### src/rtl/m_serial_adder.sv
// Bit-serial ripple adder: one m_FA plus a carry flop, processing one bit pair
// per clock LSB first and publishing {cout, sum} once all WIDTH bits are done.

module m_FA (
  input  logic w_a,
  input  logic w_b,
  input  logic w_cin,
  output logic w_s,
  output logic w_cout
);
  assign w_s    = w_a ^ w_b ^ w_cin;
  assign w_cout = (w_a & w_b) | (w_cin & (w_a ^ w_b));
endmodule

module m_serial_adder #(
  parameter int WIDTH = 8
) (
  input  logic             w_clk,
  input  logic             w_rst_n,
  input  logic             w_start,
  input  logic [WIDTH-1:0] w_a,
  input  logic [WIDTH-1:0] w_b,
  input  logic             w_cin,
  output logic             w_busy,
  output logic             w_done,
  output logic [WIDTH-1:0] w_sum,
  output logic             w_cout
);
  localparam int CW = (WIDTH > 1) ? $clog2(WIDTH) : 1;

  typedef enum logic [1:0] {S_IDLE, S_RUN, S_DONE} state_t;

  state_t           r_state, w_state_nxt;
  logic [WIDTH-1:0] r_a_sr, r_b_sr, r_sum_sr;
  logic [WIDTH-1:0] r_sum;
  logic             r_cout;
  logic             r_carry;
  logic [CW-1:0]    r_cnt;

  logic             w_fa_s, w_fa_cout;
  logic             w_last, w_accept;
  logic [WIDTH-1:0] w_s_msb, w_sum_nxt;

  m_FA u_fa (
    .w_a    (r_a_sr[0]),
    .w_b    (r_b_sr[0]),
    .w_cin  (r_carry),
    .w_s    (w_fa_s),
    .w_cout (w_fa_cout)
  );

  assign w_last   = (r_cnt == CW'(WIDTH - 1));
  // A start is honoured in IDLE and DONE only; RUN ignores it entirely.
  assign w_accept = w_start && (r_state != S_RUN);

  always_comb begin
    w_s_msb            = '0;
    w_s_msb[WIDTH-1]   = w_fa_s;
    w_sum_nxt          = (r_sum_sr >> 1) | w_s_msb;
  end

  always_ff @(posedge w_clk) begin
    if (!w_rst_n) r_state <= S_IDLE;
    else          r_state <= w_state_nxt;
  end

  always_comb begin
    w_state_nxt = r_state;
    case (r_state)
      S_IDLE:  if (w_start) w_state_nxt = S_RUN;
      S_RUN:   if (w_last)  w_state_nxt = S_DONE;
      S_DONE:  w_state_nxt = w_start ? S_RUN : S_IDLE;
      default: w_state_nxt = S_IDLE;
    endcase
  end

  always_ff @(posedge w_clk) begin
    if (!w_rst_n) begin
      r_a_sr   <= '0;
      r_b_sr   <= '0;
      r_sum_sr <= '0;
      r_carry  <= 1'b0;
      r_cnt    <= '0;
      r_sum    <= '0;
      r_cout   <= 1'b0;
    end else if (w_accept) begin
      r_a_sr   <= w_a;
      r_b_sr   <= w_b;
      r_sum_sr <= '0;
      r_carry  <= w_cin;
      r_cnt    <= '0;
    end else if (r_state == S_RUN) begin
      r_a_sr   <= r_a_sr >> 1;
      r_b_sr   <= r_b_sr >> 1;
      r_sum_sr <= w_sum_nxt;
      r_carry  <= w_fa_cout;
      r_cnt    <= r_cnt + 1'b1;
      // Results are published only on the final bit, so partial sums never leak.
      if (w_last) begin
        r_sum  <= w_sum_nxt;
        r_cout <= w_fa_cout;
      end
    end
  end

  assign w_busy = (r_state == S_RUN);
  assign w_done = (r_state == S_DONE);
  assign w_sum  = r_sum;
  assign w_cout = r_cout;
endmodule

### config.mk
export PLATFORM = asap7
export DESIGN_NAME = m_serial_adder
export DESIGN_NICKNAME = d
export VERILOG_FILES = /design/src/rtl/m_serial_adder.sv
export SDC_FILE = /design/constraint.sdc
export NUM_CORES = 1
export LEC_CHECK = 0
export ABC_AREA = 1
export BUFFER_PORTS_ARGS = -buffer_cell BUFx3_ASAP7_75t_R
export CAP_MARGIN = 20
export CORE_ASPECT_RATIO = 0.6
export CORE_MARGIN = 1
export CORE_UTILIZATION = 40
export CORNER = BC
export DETAILED_ROUTE_END_ITERATION = 7
export PLACE_DENSITY_LB_ADDON = 0.2
export SKIP_LAST_GASP = 1
export SYNTH_ARGS = -nofsm -noshare
export SYNTH_HDL_FRONTEND = slang
export SYNTH_SLANG_ARGS = --single-unit
### constraint.sdc
# times in ps, capacitances in fF
create_clock -name w_clk -period 347 [get_ports w_clk]
set_clock_uncertainty 20 [all_clocks]
set_input_delay 17.35 -clock w_clk [delete_from_list [all_inputs] [get_ports w_clk]]
set_output_delay 17.35 -clock w_clk [all_outputs]
set_load 2 [all_outputs]
### asap7_excerpts/config.mk
# Excerpt of asap7/config.mk
# The design's config.mk overrides what is set with ?=.
export DONT_USE_CELLS          = *x1p*_ASAP7* *xp*_ASAP7*
export DONT_USE_CELLS          += SDF* ICG*
export PLACE_DENSITY ?= 0.60
export MIN_ROUTING_LAYER       ?= M2
export MIN_CLK_ROUTING_LAYER   ?= M4
export MAX_ROUTING_LAYER       ?= M7
### asap7_excerpts/tech.lef
# Excerpt of asap7/lef/asap7_tech_1x_201209.lef
LAYER M1
  TYPE ROUTING ;
  DIRECTION VERTICAL ;
  PITCH 0.036 ;
  WIDTH 0.018 ;
END M1
LAYER M2
  TYPE ROUTING ;
  DIRECTION HORIZONTAL ;
  WIDTH 0.018 ;
  PITCH 0.045 0.036 ;
END M2
LAYER M3
  TYPE ROUTING ;
  DIRECTION VERTICAL ;
  PITCH 0.036 ;
  WIDTH 0.018 ;
END M3
LAYER M4
  TYPE ROUTING ;
  DIRECTION HORIZONTAL ;
  PITCH 0.048 ;
  WIDTH 0.024 ;
END M4
LAYER M5
  TYPE ROUTING ;
  DIRECTION VERTICAL ;
  PITCH 0.048 ;
  WIDTH 0.024 ;
END M5
LAYER M6
  TYPE ROUTING ;
  DIRECTION HORIZONTAL ;
  PITCH 0.064 ;
  WIDTH 0.032 ;
END M6
LAYER M7
  TYPE ROUTING ;
  DIRECTION VERTICAL ;
  PITCH 0.064 ;
  WIDTH 0.032 ;
  TYPE ROUTING ;
  DIRECTION VERTICAL ;
END M7
# Excerpt of asap7/lef/asap7sc7p5t_28_R_1x_220121a.lef
SITE asap7sc7p5t
  CLASS CORE ;
  SIZE 0.054 BY 0.270 ;
END asap7sc7p5t
### asap7_excerpts/setRC.tcl
# Excerpt of asap7/setRC.tcl
# kohm/um and fF/um, for estimates until the routed wires are extracted.
set_layer_rc -layer M2 -resistance 4.62311E-02 -capacitance 1.84542E-01
set_layer_rc -layer M3 -resistance 3.63251E-02 -capacitance 1.53955E-01
set_layer_rc -layer M4 -resistance 2.03083E-02 -capacitance 1.89434E-01
set_layer_rc -layer M5 -resistance 1.93005E-02 -capacitance 1.71593E-01
set_layer_rc -layer M6 -resistance 1.18619E-02 -capacitance 1.76146E-01
set_layer_rc -layer M7 -resistance 1.25311E-02 -capacitance 1.47030E-01
set_wire_rc -signal -resistance 3.23151E-02 -capacitance 1.73323E-01
set_wire_rc -clock -resistance 5.13971E-02 -capacitance 1.44549E-01
### asap7_excerpts/cells.lib
/* Excerpt of the cell library that the flow read, with its values unchanged. Cells: for some kinds
   of gate, the type with the most total area after synthesis of the first run. It also covers part
   of the worst setup path after layout of the first run. Delay tables are given for some arcs of
   that path, cut to the rows and columns near its slews and loads. The other tables are samples,
   cut to their first index points. Units and nominal conditions, the same in each file, are given
   once. Everything else is left out. */
/* asap7/lib/NLDM/asap7sc7p5t_AO_RVT_FF_nldm_211120.lib.gz */
library (asap7sc7p5t_AO_RVT_FF_nldm_211120) {
  delay_model : table_lookup;
  capacitive_load_unit (1,ff);
  leakage_power_unit : "1pW";
  time_unit : "1ps";
  voltage_unit : "1V";
  nom_temperature : 0;
  nom_voltage : 0.77;
  operating_conditions (PVT_0P77V_0C) {
    process : 1;
    temperature : 0;
    voltage : 0.77;
  }
  cell (AOI21x1_ASAP7_75t_R) {
    area : 0.11664;
    leakage_power () {
      value : 80.7926;
    }
    pin (Y) {
      direction : output;
      function : "(!A1 * !B) + (!A2 * !B)";
      max_capacitance : 23.04;
    }
    pin (A1) {
      direction : input;
      capacitance : 1.23979;
    }
    pin (A2) {
      direction : input;
      capacitance : 1.08977;
    }
    pin (B) {
      direction : input;
      capacitance : 1.24162;
    }
  }
}
/* asap7/lib/NLDM/asap7sc7p5t_INVBUF_RVT_FF_nldm_220122.lib.gz */
library (asap7sc7p5t_INVBUF_RVT_FF_nldm_211120) {
  lu_table_template (delay_template_7x7_x1) {
    variable_1 : input_net_transition;
    variable_2 : total_output_net_capacitance;
  }
  cell (BUFx3_ASAP7_75t_R) {
    area : 0.08748;
    pin (Y) {
      direction : output;
      function : "A";
      max_capacitance : 92.16;
      timing () {
        related_pin : "A";
        timing_sense : positive_unate;
        timing_type : combinational;
        cell_fall (delay_template_7x7_x1) {
          index_1 ("80, 160, 320");
          index_2 ("1.44, 2.88, 5.76");
          values ( \
            "27.9178, 29.7985, 32.795", \
            "36.7644, 38.8452, 42.1467", \
            "49.6091, 51.953, 55.6697" \
          );
        }
      }
    }
    pin (A) {
      direction : input;
      capacitance : 0.693513;
    }
  }
  cell (INVx4_ASAP7_75t_R) {
    area : 0.08748;
    pin (Y) {
      direction : output;
      function : "!A";
      max_capacitance : 184.32;
      timing () {
        related_pin : "A";
        timing_sense : negative_unate;
        timing_type : combinational;
        cell_rise (delay_template_7x7_x1) {
          index_1 ("40, 80, 160");
          index_2 ("23.04, 46.08");
          values ( \
            "30.6438, 46.227", \
            "41.0482, 59.808", \
            "55.2706, 80.6182" \
          );
        }
      }
    }
    pin (A) {
      direction : input;
      capacitance : 2.5933;
    }
  }
}
/* asap7/lib/NLDM/asap7sc7p5t_SIMPLE_RVT_FF_nldm_211120.lib.gz */
library (asap7sc7p5t_SIMPLE_RVT_FF_nldm_250407) {
  lu_table_template (delay_template_7x7) {
    variable_1 : input_net_transition;
    variable_2 : total_output_net_capacitance;
  }
  cell (NAND2x1_ASAP7_75t_R) {
    area : 0.08748;
    cell_leakage_power : 73.0228;
    leakage_power () {
      value : 73.0228;
    }
    pin (Y) {
      direction : output;
      function : "(!A) + (!B)";
      max_capacitance : 46.08;
    }
    pin (A) {
      direction : input;
      capacitance : 1.07898;
    }
    pin (B) {
      direction : input;
      capacitance : 1.08055;
    }
  }
  cell (NOR2x1_ASAP7_75t_R) {
    area : 0.08748;
    pin (Y) {
      direction : output;
      function : "(!A * !B)";
      max_capacitance : 46.08;
      timing () {
        related_pin : "B";
        timing_sense : negative_unate;
        timing_type : combinational;
        cell_fall (delay_template_7x7) {
          index_1 ("40, 80, 160");
          index_2 ("11.52, 23.04");
          values ( \
            "42.3803, 69.1332", \
            "54.4579, 82.1005", \
            "71.3225, 106.142" \
          );
        }
      }
    }
    pin (A) {
      direction : input;
      capacitance : 1.08944;
    }
    pin (B) {
      direction : input;
      capacitance : 1.10419;
    }
  }
  cell (NOR3x1_ASAP7_75t_R) {
    area : 0.16038;
    cell_leakage_power : 48.4867;
    leakage_power () {
      value : 48.4867;
    }
    pin (Y) {
      direction : output;
      function : "(!A * !B * !C)";
      max_capacitance : 46.08;
    }
    pin (A) {
      direction : input;
      capacitance : 1.43523;
    }
    pin (B) {
      direction : input;
      capacitance : 1.39649;
    }
    pin (C) {
      direction : input;
      capacitance : 1.3572;
    }
  }
}
/* asap7/lib/NLDM/asap7sc7p5t_SEQ_RVT_FF_nldm_220123.lib */
library (asap7sc7p5t_SEQ_RVT_FF_nldm_220123) {
  lu_table_template (delay_template_7x7) {
    variable_1 : input_net_transition;
    variable_2 : total_output_net_capacitance;
  }
  power_lut_template (passive_power_template_7x1) {
    variable_1 : input_transition_time;
  }
  cell (DFFHQNx1_ASAP7_75t_R) {
    area : 0.2916;
    leakage_power () {
      value : 150.698;
    }
    pin (QN) {
      direction : output;
      function : "IQN";
      max_capacitance : 46.08;
      timing () {
        related_pin : "CLK";
        timing_sense : non_unate;
        timing_type : rising_edge;
        cell_fall (delay_template_7x7) {
          index_1 ("10, 20");
          index_2 ("2.88, 5.76, 11.52, 23.04");
          values ( \
            "43.095, 51.954, 66.7169, 93.9906", \
            "45.8049, 54.6668, 69.46, 96.7046" \
          );
        }
      }
    }
    pin (CLK) {
      direction : input;
      capacitance : 0.52201;
      internal_power () {
        when : "(!D * !QN)";
        fall_power (passive_power_template_7x1) {
          index_1 ("5, 10, 20");
          values ( \
            "0.729938, 0.724046, 0.718802" \
          );
        }
      }
    }
    pin (D) {
      direction : input;
      capacitance : 0.62135;
    }
    ff (IQN,IQNN) {
      clocked_on : "CLK";
      next_state : "!D";
    }
  }
}
* Word level (Yosys, flattened, before mapping) *
Cells that the tools add are included.

word-level totals
  flip-flop bits (word level) = 39
  bits of input ports = 20
  output and inout bits = 11
  word-level logic and storage cells = 39

cells by class
  add/sub/neg operators = 1
  eq/ne operators = 6
  muxes and demuxes = 10
  bitwise logic cells = 8
  reductions and logical operators = 6

operators by type and width
  operator                                               count
  2-to-1 mux 8 bit                                       4
  OR 7 x 8 -> 8 bit                                      1
  one-hot mux 2 bit (3 select lines)                     1
  2-to-1 mux 2 bit                                       2
  inequality test 2 x 1 -> 1 bit, second input constant  2
  adder 3 x 1 -> 3 bit, second input constant            1
  equality test 3 bit, second input constant             1
  2-to-1 mux 1 bit                                       3
  AND reduction 3 bit                                    1
  bitwise AND 1 bit                                      2
  equality test 2 x 1 -> 1 bit, second input constant    1
  equality test 2 bit, second input constant             1
  logical NOT 2 bit                                      1
  inequality test 2 bit, second input constant           1
  NOT 1 bit                                              2
  AND reduction 2 bit                                    1
  nonzero test 2 bit                                     1
  OR reduction 2 bit                                     1
  bitwise XOR 1 bit                                      2
  logical AND 1 bit                                      1
  OR 1 bit                                               1

* Logic depth before layout (Yosys ltp) *
Gate-level depths: netlist of the first run.

  depth in word-level cells = 5
  gate-level depth with buffers = 6

* By module *
Synthesis of the first run repeated with hierarchy kept, for this count alone.

unflattened totals
  cell total of the unflattened synthesis = 217
  area, all modules = 29.116 µm²

modules (own cells, without submodules)
  module          instances  cells each  area each (µm²)  sequential area each (µm²)
  m_serial_adder  1          214         28.766           11.081
  m_FA            1          3           0.350            0.000

* Worst setup path before layout of the first run *
No wires, ideal clock.

  kind = register to register
  from = register r_state[0]
  to = register r_carry
  data arrival time = 145.5 ps
  path slack = 167.7 ps
  cell stages (with the launch flop) = 7
  buffers on the path = 2
  cells stage by stage = DFFHQNx1 BUFx12f INVx5 AOI21x1 BUFx6f AOI21x1 AOI21x1

between the ends
  longest elaborated chain between the ends = 3
  elaborated cells between the ends (all ways) = 5
  classes of those cells = 2 x eq/ne; 1 x mux; 2 x reduce/logical

RTL lines
  what                                                    RTL line  text
  start, declared                                         33        state_t r_state, w_state_nxt;
  start signal, assigned                                  64        else r_state <= w_state_nxt;
  inequality test 2 x 1 -> 1 bit                          54        assign w_accept = w_start && (r_state != S_RUN);
  logical AND 1 bit                                       54
  2-to-1 mux 1 bit or nonzero test 2 bit (tied branches)  --
  end signal, assigned                                    90        r_carry <= w_cin;
  end signal, assigned                                    96        r_carry <= w_fa_cout;
  end, declared                                           37        logic r_carry;

Several ways; a longest one is shown, not always the timed one.
A chain may end at the register's enable or synchronous reset.

* Final worst setup path of the first run *
  from = register r_state[1]
  to = output port w_busy

between the ends
  longest elaborated chain between the ends = 1

RTL lines
  what                          RTL line  text
  equality test 2 x 1 -> 1 bit  106       assign w_busy = (r_state == S_RUN);
  end, declared                 24        output logic w_busy,

Every way passes these cells.

* Use of the excerpt's cells after synthesis of the first run *
cells by type
  cell type         count  area of all instances (µm²)
  DFFHQNx1          38     11.081
  AOI21x1           42     4.899
  NOR3x1            16     2.566
  NAND2x1           26     2.274
  NOR2x1            20     1.750
  BUFx3             2      0.175
  INVx4             1      0.087
  other types (16)  71     6.094
  all cells         216    28.927

* Slew, load and delay along the final worst setup path of the first run *
Loads are pin plus wire capacitance. Wire resistance can move a delay away from a plain table lookup.

start of the path
  kind = register to output
  launch clock arrival = 41.0 ps

arc by arc
  cell type  timing arc  edges         input wire delay (ps)  slew at the input (ps)  load (fF)  arc delay (ps)  arrival at the output (ps)
  DFFHQNx1   CLK -> QN   rise -> fall  0.0                    17.4                    8.48       60.6            101.6
  INVx4      A -> Y      fall -> rise  0.7                    53.4                    24.79      32.5            134.8
  NOR2x1     B -> Y      rise -> fall  5.9                    54.6                    17.38      59.3            200.0
  BUFx3      A -> Y      fall -> fall  1.9                    101.0                   2.20       31.2            233.0

at the end point
  data arrival time = 233.3 ps
  required time = 309.6 ps
  path slack = 76.4 ps

==> results of run 1 <==
layout make-up:
class	count	area [um^2]	share of cell area (%)
sequential	38	11.1	29.7
clock buffer	8	0.933	2.50
inverter	33	1.55	4.14
multi-input combinational	134	15.1	40.5
timing repair buffer	92	7.26	19.4
tap	48	1.40	3.75
metal layers:
| metal | track usage, % | vias to the layer above | wire (um) |
|---|---|---|---|
| M1 | - | 864 | - |
| M2 | 15.1 | 1039 | 243 |
| M3 | 9.49 | 55 | 203 |
| M4 | 2.32 | 18 | 29 |
| M5 | 2.22 | 0 | 18 |
| M6 | 0 | 0 | 0 |
| M7 | 0 | - | 0 |
flip-flops by register name, summed over array words and instances (netlist names):
register	cells
r_b_sr	8
w_cout	1
r_sum_sr	7
r_cnt	3
w_sum	8
r_state	2
r_a_sr	8
r_carry	1
repair_timing:
action / 4_1_cts / 5_1_grt
setup buffers: 0 / 0
endpoints found under the hold margin: 29 / 0
hold buffers: 58 / 0
cells in the final DEF, fill, tap and decap left out:
master    instances
BUFx2            59
AOI21x1          42
DFFHQNx1         38
BUFx3            33
INVx1            31
NAND2x1          26
NOR2x1           20
NOR3x1           16
OAI21x1          10
OA21x2            8
BUFx4             5
AND3x1            2
AOI22x1           2
AOI211x1          2
AND2x2            2
INVx4             1
INVx5             1
NAND2x2           1
NOR2x2            1
NAND3x1           1
FAx1              1
BUFx4f            1
BUFx12            1
BUFx6f            1
per-stage QoR:
step,std cells,total power [mW],instance area [um^2],worst slack (ps)
after global placement,286,0.235,32.0,115
after global routing,353,0.374,37.3,68.1
final,353,0.365,37.3,76.4
after detailed placement,287,0.235,32.2,112
after CTS,353,0.367,37.3,78.5
after floorplan,216,0.226,28.9,168
tightest hold or removal path, cell delays in order:
cell     delay, ps
BUFx2           11
BUFx3           11
BUFx2           12
AOI22x1          6
BUFx2           12
NOR2x1           6
power groups by stage:
stage	sequential (mW)	combinational [mW]	clock [mW]
final	0.177	0.0681	0.120
after global routing	0.177	0.0714	0.126
after CTS	0.177	0.0683	0.122
after detailed placement	0.183	0.0528	0
after global placement	0.183	0.0520	0
after floorplan	0.182	0.0438	0
final timing paths:
kind         slack [ps]        from        end  cells past startpoint
max                  76  r_state[1]     w_busy                      3
min                   1      w_a[7]  r_a_sr[7]                      6
max reg2reg         109  r_state[1]   r_cnt[0]                      4
min reg2reg          24    w_sum[1]   w_sum[1]                      3
cell families (layout without fill, tap and decap cells):
kind of cell    count (synthesis)  count (layout)
simple gates                   69              69
compound gates                 64              64
buf+inv                        44             133
fa+ha+maj                       1               1
flops                          38              38
==> out/metrics.yaml, run 1 <==
outcome: "complete, no violations"
setup_viol_count_final: 0
setup.worst_path.class: "flip-flop to output pin"
fmax_ghz: 3.69
synth_most_common_cell: "AOI21x1"
cts_buffer_depth: 2
initial_core_util_pct: 40.9
fin_util_pct: 52.8
drtIter0Drc: 44
ys.flop_type: "DFFHQNx1"
io_buffers: 30
ir_worst_vdd_uv: 3490
worstPathArrival_ps: 233
synthCells: 216
intPower_mw: 0.267
cp_num_buf_inv: 2
ys_seq_area_share_pct: 38.3
clkTransAtPathRegs_ps: 17
root_buffer: "BUFx4"
min_period_ps: 271
tightest_slew_ps: 112
via_count: 1976
numCtsBuffers: 5
clkSinkCount: 38
power_density_nw_per_um2: 9780
drive_above_1_share_pct: 37.4
rows: 24
ys_seq_elements: 38
gp_congestion: 0.493
nFillCells: 386
drtPass1Iterations: 2
grt_pass1_vias: 1870
dieHeight_um: 8.59
hold_viol_final: 0
cp-end-kind: "output pin"
io_pins: 31
rsz0062_at_grt: "no"
cp.required_ps: 310
fin_hold_ws_ps: 0.993
synth_compound_area_share_pct: 26.0
synth_comb_area_leader: "compound AO/OA/AOI/OAI gates"
ant_nets: 0
die-area_um2: 111
vias_per_cell: 5.60
period_share_pct: 78.0
grt_max_degree: 27
switching_power_mw: 0.0979
htreeDepth: 2
grt-ovfl-total: 0
synth_fa_ha_area_share_pct: 0.706
finalMaxSlewViolations: 0
drcViolationCount: 0
cts_resized: 0
switching_share_pct: 26.8
maxSlewHeadroom_pct: 65.1
async_flop_share_pct: 0
synth_nets: 237
nets: 325
wire_per_inst_um: 1.40
antenna_cells: 0
cpMaxStageDelayCell: "DFFHQNx1"
cts_tree: "done"
synth-simple-area-share_pct: 25.6
die_w_um: 13.0
path_max_fanout: 16
track_usage_pct: 5.91
setup-tns-final_ps: 0
syn_avg_cell_area_um2: 0.134
synth_top_cell_by_area: "DFFHQNx1"
synth.area.top_cells: "DFFHQNx1 (38%), AOI21x1 (17%), NOR3x1 (8.9%), NAND2x1 (7.9%), NOR2x1 (6.0%)"
dp.final_hpwl_um: 331
crit_family: "buffers and inverters"
syn-cell-area_um2: 28.9
ys_top_cells_by_count: "AOI21x1 (42), DFFHQNx1 (38), INVx1 (31)"
power_frac_seq_pct: 48.4
crit_chain: "INVx4 > NOR2x1 > BUFx3"
core_area_um2: 70.7
drv_cap: 0
grt_pass1_wl_um: 856
hold_path_class: "input port to flip-flop"
synth_top_area_share_pct: 38.3
syn2layout_area_growth_pct: 29.1
crit_path_max_incr_delay_ps: 61
synthXorXnorAreaFrac_pct: 0
p_clk_share_pct: 32.9
clk_latency_ps: 41
leakagePower_nw: 22.0
ys_types: 23
comb_power_share_pct: 18.7
drt_wl_total_um: 494
cp-start-kind: "flip-flop"
yosysWarnings: 1
Note: power is estimated with default switching activity, not from simulation.
==> run 2, diff against run 1 <==
ABC_AREA = 0   (was 1)
clock period = 261 ps   (was 347 ps; I/O delays follow)
==> run 2 against run 1 <==
Net effect:
- via count up 3.6%
- area after synthesis shrank 5.0%
- largest power group unchanged
- design area decreased by 12%
==> out/metrics.yaml, run 2 <==
outcome: "complete, no violations"
finalMaxSlewViolations: 0
grt_max_degree: 36
synth_top_area_share_pct: 40.3
rrSetupSlack_ps: 67
cts_buffer_depth: 2
cts_tree: "done"
ctsHoldBuffers: 27
drt_wl_total_um: 536
gp_congestion: 0.497
cp-end-kind: "output pin"
ys_top_cells_by_count: "INVx1 (39), DFFHQNx1 (38), AO21x1 (25)"
setup.worst_path.class: "flip-flop to output pin"
synth.area.top_cells: "DFFHQNx1 (40%), OA211x2 (9.8%), AO21x1 (8.0%), OR3x1 (7.3%), AND2x2 (6.4%)"
ys.flop_type: "DFFHQNx1"
hold_path_class: "input port to flip-flop"
synthCells: 227
grt-ovfl-total: 0
reg2reg_from: "r_state[1]"
rsz0062_at_grt: "no"
worstHoldStart: "w_a[2]"
io_buffers: 30
ant_nets: 0
drive_above_1_share_pct: 43.8
initial_core_util_pct: 41.6
ys_types: 23
yosysWarnings: 1
fin_total_pwr_mw: 0.494
cts_resized: 0
track_usage_pct: 6.47
synth_top_cell_by_area: "DFFHQNx1"
hold_path_end: "r_a_sr[2]"
async_flop_share_pct: 0
drtIter0Drc: 69
die-area_um2: 107
layout_common_cells: "INVx1 (39), DFFHQNx1 (38), BUFx3 (33)"
ir_worst_vdd_uv: 6140
hold_viol_final: 0
ys_seq_area_share_pct: 40.3
wl_m2_um: 251
synth_most_common_cell: "INVx1"
min_period_ps: 230
vias_per_cell: 6.40
clk_latency_ps: 41
core_area_um2: 66.1
syn2layout_area_growth_pct: 19.3
crit_path_max_incr_delay_ps: 69
drtPass1Iterations: 4
r2r_cells: 3
tightest_slew_ps: 75.3
root_buffer: "BUFx4"
dp.final_hpwl_um: 326
crit_chain: "INVx3 > AND2x2 > BUFx3"
setup-tns-final_ps: 0
reg2reg_to: "w_cout"
fmax_ghz: 4.36
leakagePower_nw: 21.4
io_pins: 31
die_w_um: 12.7
nets: 294
clkTransAtPathRegs_ps: 17
setup_viol_count_final: 0
fin_hold_ws_ps: 4.87
cpMaxStageDelayCell: "DFFHQNx1"
maxSlewHeadroom_pct: 76.5
holdPathStages: 5
syn-cell-area_um2: 27.5
htreeDepth: 2
cp.required_ps: 228
grt_pass1_vias: 1984
power_density_nw_per_um2: 15100
antenna_cells: 0
numCtsBuffers: 5
wl_m3_um: 211
wire_per_inst_um: 1.68
period_share_pct: 87.9
via_count: 2047
cp-start-kind: "flip-flop"
post-cts-setup-buffers: 0
syn_avg_cell_area_um2: 0.121
path_max_fanout: 34
dieHeight_um: 8.42
drv_cap: 0
ys_seq_elements: 38
grt_pass1_wl_um: 893
rows: 23
clkSinkCount: 38
worstPathArrival_ps: 196
dr_wl_m4_um: 52
synth_nets: 248
mostFrequentLayoutCell: "INVx1"
drcViolationCount: 0
-- run 2: cell types whose count changed after synthesis, moves of 19 or more --
cell / before / now
AOI21x1: 42 / 0
AO21x1: 0 / 25
NAND2x1: 26 / 2
OA211x2: 0 / 23
OR3x1: 0 / 23
NOR2x1: 20 / 1
-- run 2: layout make-up --
class | count | area (um^2)
inverters | 42 | 1.92
well taps | 46 | 1.34
flip-flops and latches | 38 | 11.1
repair buffers | 60 | 4.86
clock buffers | 8 | 0.933
multi-input cells | 126 | 12.6
fillers | 351 | 33.3
-- run 2: cells by family after synthesis --
group,Yosys count,share of synthesized area (%)
buffers and inverters,63,13.6
AOI/OAI and AO/OA,53,21.2
DFF,38,40.3
adders and majority gates,1,0.743
and+or+nand+nor,72,24.1
-- run 2: report_power, final --
group          switching [mW]  leakage [nW]  internal, mW  total (mW)
clock                  0.0738         0.739        0.0857       0.159
sequential            0.00448          6.19         0.235       0.239
combinational          0.0434          14.4        0.0522      0.0956
total                   0.122          21.4         0.373       0.494
-- run 2: worst max-delay path, delay by kind of cell (launching register included) --
| family | cells | cell delay [ps] |
|---|---|---|
| AND/OR/NAND/NOR | 1 | 26 |
| flip-flops | 1 | 69 |
| buffers and inverters | 2 | 57 |
-- run 2: worst max path at each step --
stage,endpoint,slack (ps),cells after the start,from
global route,w_done,23,3,r_state[1]
CTS,w_done,33,3,r_state[1]
detailed placement,w_cout,62,3,r_state[1]
finish,w_done,31,3,r_state[1]
global placement,w_cout,63,3,r_state[1]
floorplan,w_cout,93,4,r_cnt[0]
-- run 2: per-stage QoR --
| stage | cells | cell area [um^2] | worst slack [ps] | utilization (%) |
|---|---|---|---|---|
| final | 320 | 32.8 | 31.5 | 49.6 |
| after CTS | 320 | 32.8 | 32.7 | 49.6 |
| after floorplan | 227 | 27.5 | 93.0 | - |
| after detailed placement | 285 | 29.9 | 61.7 | 45.2 |
| after global routing | 320 | 32.8 | 22.9 | 49.6 |
| after global placement | 285 | 29.9 | 63.2 | 45.2 |
-- run 2: layer usage --
layer	part of all wire (%)	track usage, %	vias up
M2	47	16.8	1050
M4	9.7	2.28	21
M6	0	0	0
M3	39	10.8	120
M1	-	-	856
M5	3.9	1.87	0
M7	0	0	-
==> run 3, diff against run 2 <==
CAP_MARGIN = 0   (was 20)
CORE_UTILIZATION = 45   (was 40)
==> run 3 against run 2 <==
Net effect:
- design area down 0.40%
- via count increased by 1.2%
- worst hold slack improved by 2.0 ps
- combinational power hardly changed
- largest cell class unchanged
- sequential cell count stayed put
- sequential power about the same
- setup slack gained 4.5 ps
- non-clock buffer count is 1 higher
- total power shrank 4.5%
- clock-buffer cell count unchanged
- critical path depth stayed put
- critical path type unchanged
- cell count down 0.31%
==> out/metrics.yaml, run 3 (same netlist as run 2, synthesis figures left out) <==
antenna_cells: 0
drtIter0Drc: 39
initial_core_util_pct: 46.0
nets: 295
setup_viol_count_final: 0
period_share_pct: 86.2
core_area_um2: 59.7
outcome: "complete, no violations"
maxSlewHeadroom_pct: 77.2
ant_nets: 0
hold_viol_final: 0
grt_max_degree: 36
cts_buffer_depth: 2
rows: 22
worst_slack_ps: 36.0
cts_tree: "done"
wire_per_inst_um: 1.63
drt_wl_total_um: 519
cp-start-kind: "flip-flop"
io_buffers: 30
rsz0062_at_grt: "no"
hold_path_class: "input port to flip-flop"
tightest_slew_ps: 72.9
clkTransAtPathRegs_ps: 26
clkSinkCount: 38
grt_pass1_vias: 1871
fin_util_pct: 54.7
min_period_ps: 225
post-cts-setup-buffers: 0
grt-ovfl-total: 0
ctsHoldBuffers: 28
mostFrequentLayoutCell: "INVx1"
finalMaxSlewViolations: 0
setup-tns-final_ps: 0
drcViolationCount: 0
power_density_nw_per_um2: 14500
fin_hold_ws_ps: 6.85
worstPathArrival_ps: 192
dp.final_hpwl_um: 323
track_usage_pct: 6.67
drive_above_1_share_pct: 44.0
fin_total_pwr_mw: 0.472
die_w_um: 12.1
grt_pass1_wl_um: 851
ir_worst_vdd_uv: 5670
dieHeight_um: 8.05
clk_latency_ps: 39
cts_resized: 0
htreeDepth: 2
vias_per_cell: 6.49
setup.worst_path.class: "flip-flop to output pin"
via_count: 2071
syn2layout_area_growth_pct: 18.8
cp-end-kind: "output pin"
drv_cap: 0
layout_common_cells: "INVx1 (39), DFFHQNx1 (38), BUFx2 (34)"
root_buffer: "BUFx2"
dp_slack_ps: 63.9
rrSetupSlack_ps: 69
drtPass1Iterations: 4
cp.required_ps: 228
numCtsBuffers: 5
nFillCells: 327
path_max_fanout: 34
die-area_um2: 97.3
fmax_ghz: 4.44
io_pins: 31
gp_congestion: 0.526
leakagePower_nw: 21.3
## run 3: path summary, 6_finish.rpt
path / startpoint / to / cells after the start
min reg2reg: w_cout / w_cout / 2
min: w_a[2] / r_a_sr[2] / 5
max: r_state[1] / w_done / 3
max reg2reg: r_state[1] / w_sum[1] / 3
## run 3: report_power, final
group          switching (mW)  internal (mW)
clock network          0.0726         0.0657
registers             0.00441          0.234
logic                  0.0431         0.0524
total                   0.120          0.352
## run 3: worst max-delay path, stage by stage (launching register included)
cell	delay, ps
DFFHQNx1	70
INVx3	42
AND2x2	26
BUFx3	14
## run 3: layout make-up
class | count | area, um^2 | share of cell area (%)
repair buffers | 61 | 4.93 | 15.1
well taps | 44 | 1.28 | 3.93
flip-flops and latches | 38 | 11.1 | 33.9
inverters | 42 | 1.92 | 5.90
multi-input cells | 126 | 12.6 | 38.7
clock buffers | 8 | 0.787 | 2.41
## run 3: stage by stage
step,std cells,instance area (um^2)
after floorplan,227,27.5
after global placement,283,29.8
after detailed placement,283,29.8
after CTS,319,32.6
after global routing,319,32.6
final,319,32.6
## run 3: routing by layer
| layer | share of wire [%] | global-route usage (%) | wire length, um |
|---|---|---|---|
| M2 | 45 | 18.0 | 235 |
| M3 | 40 | 10.3 | 210 |
| M4 | 10 | 2.52 | 52 |
| M5 | 3.9 | 2.19 | 20 |
| M6 | 0 | 0 | 0 |
| M7 | 0 | 0 | 0 |
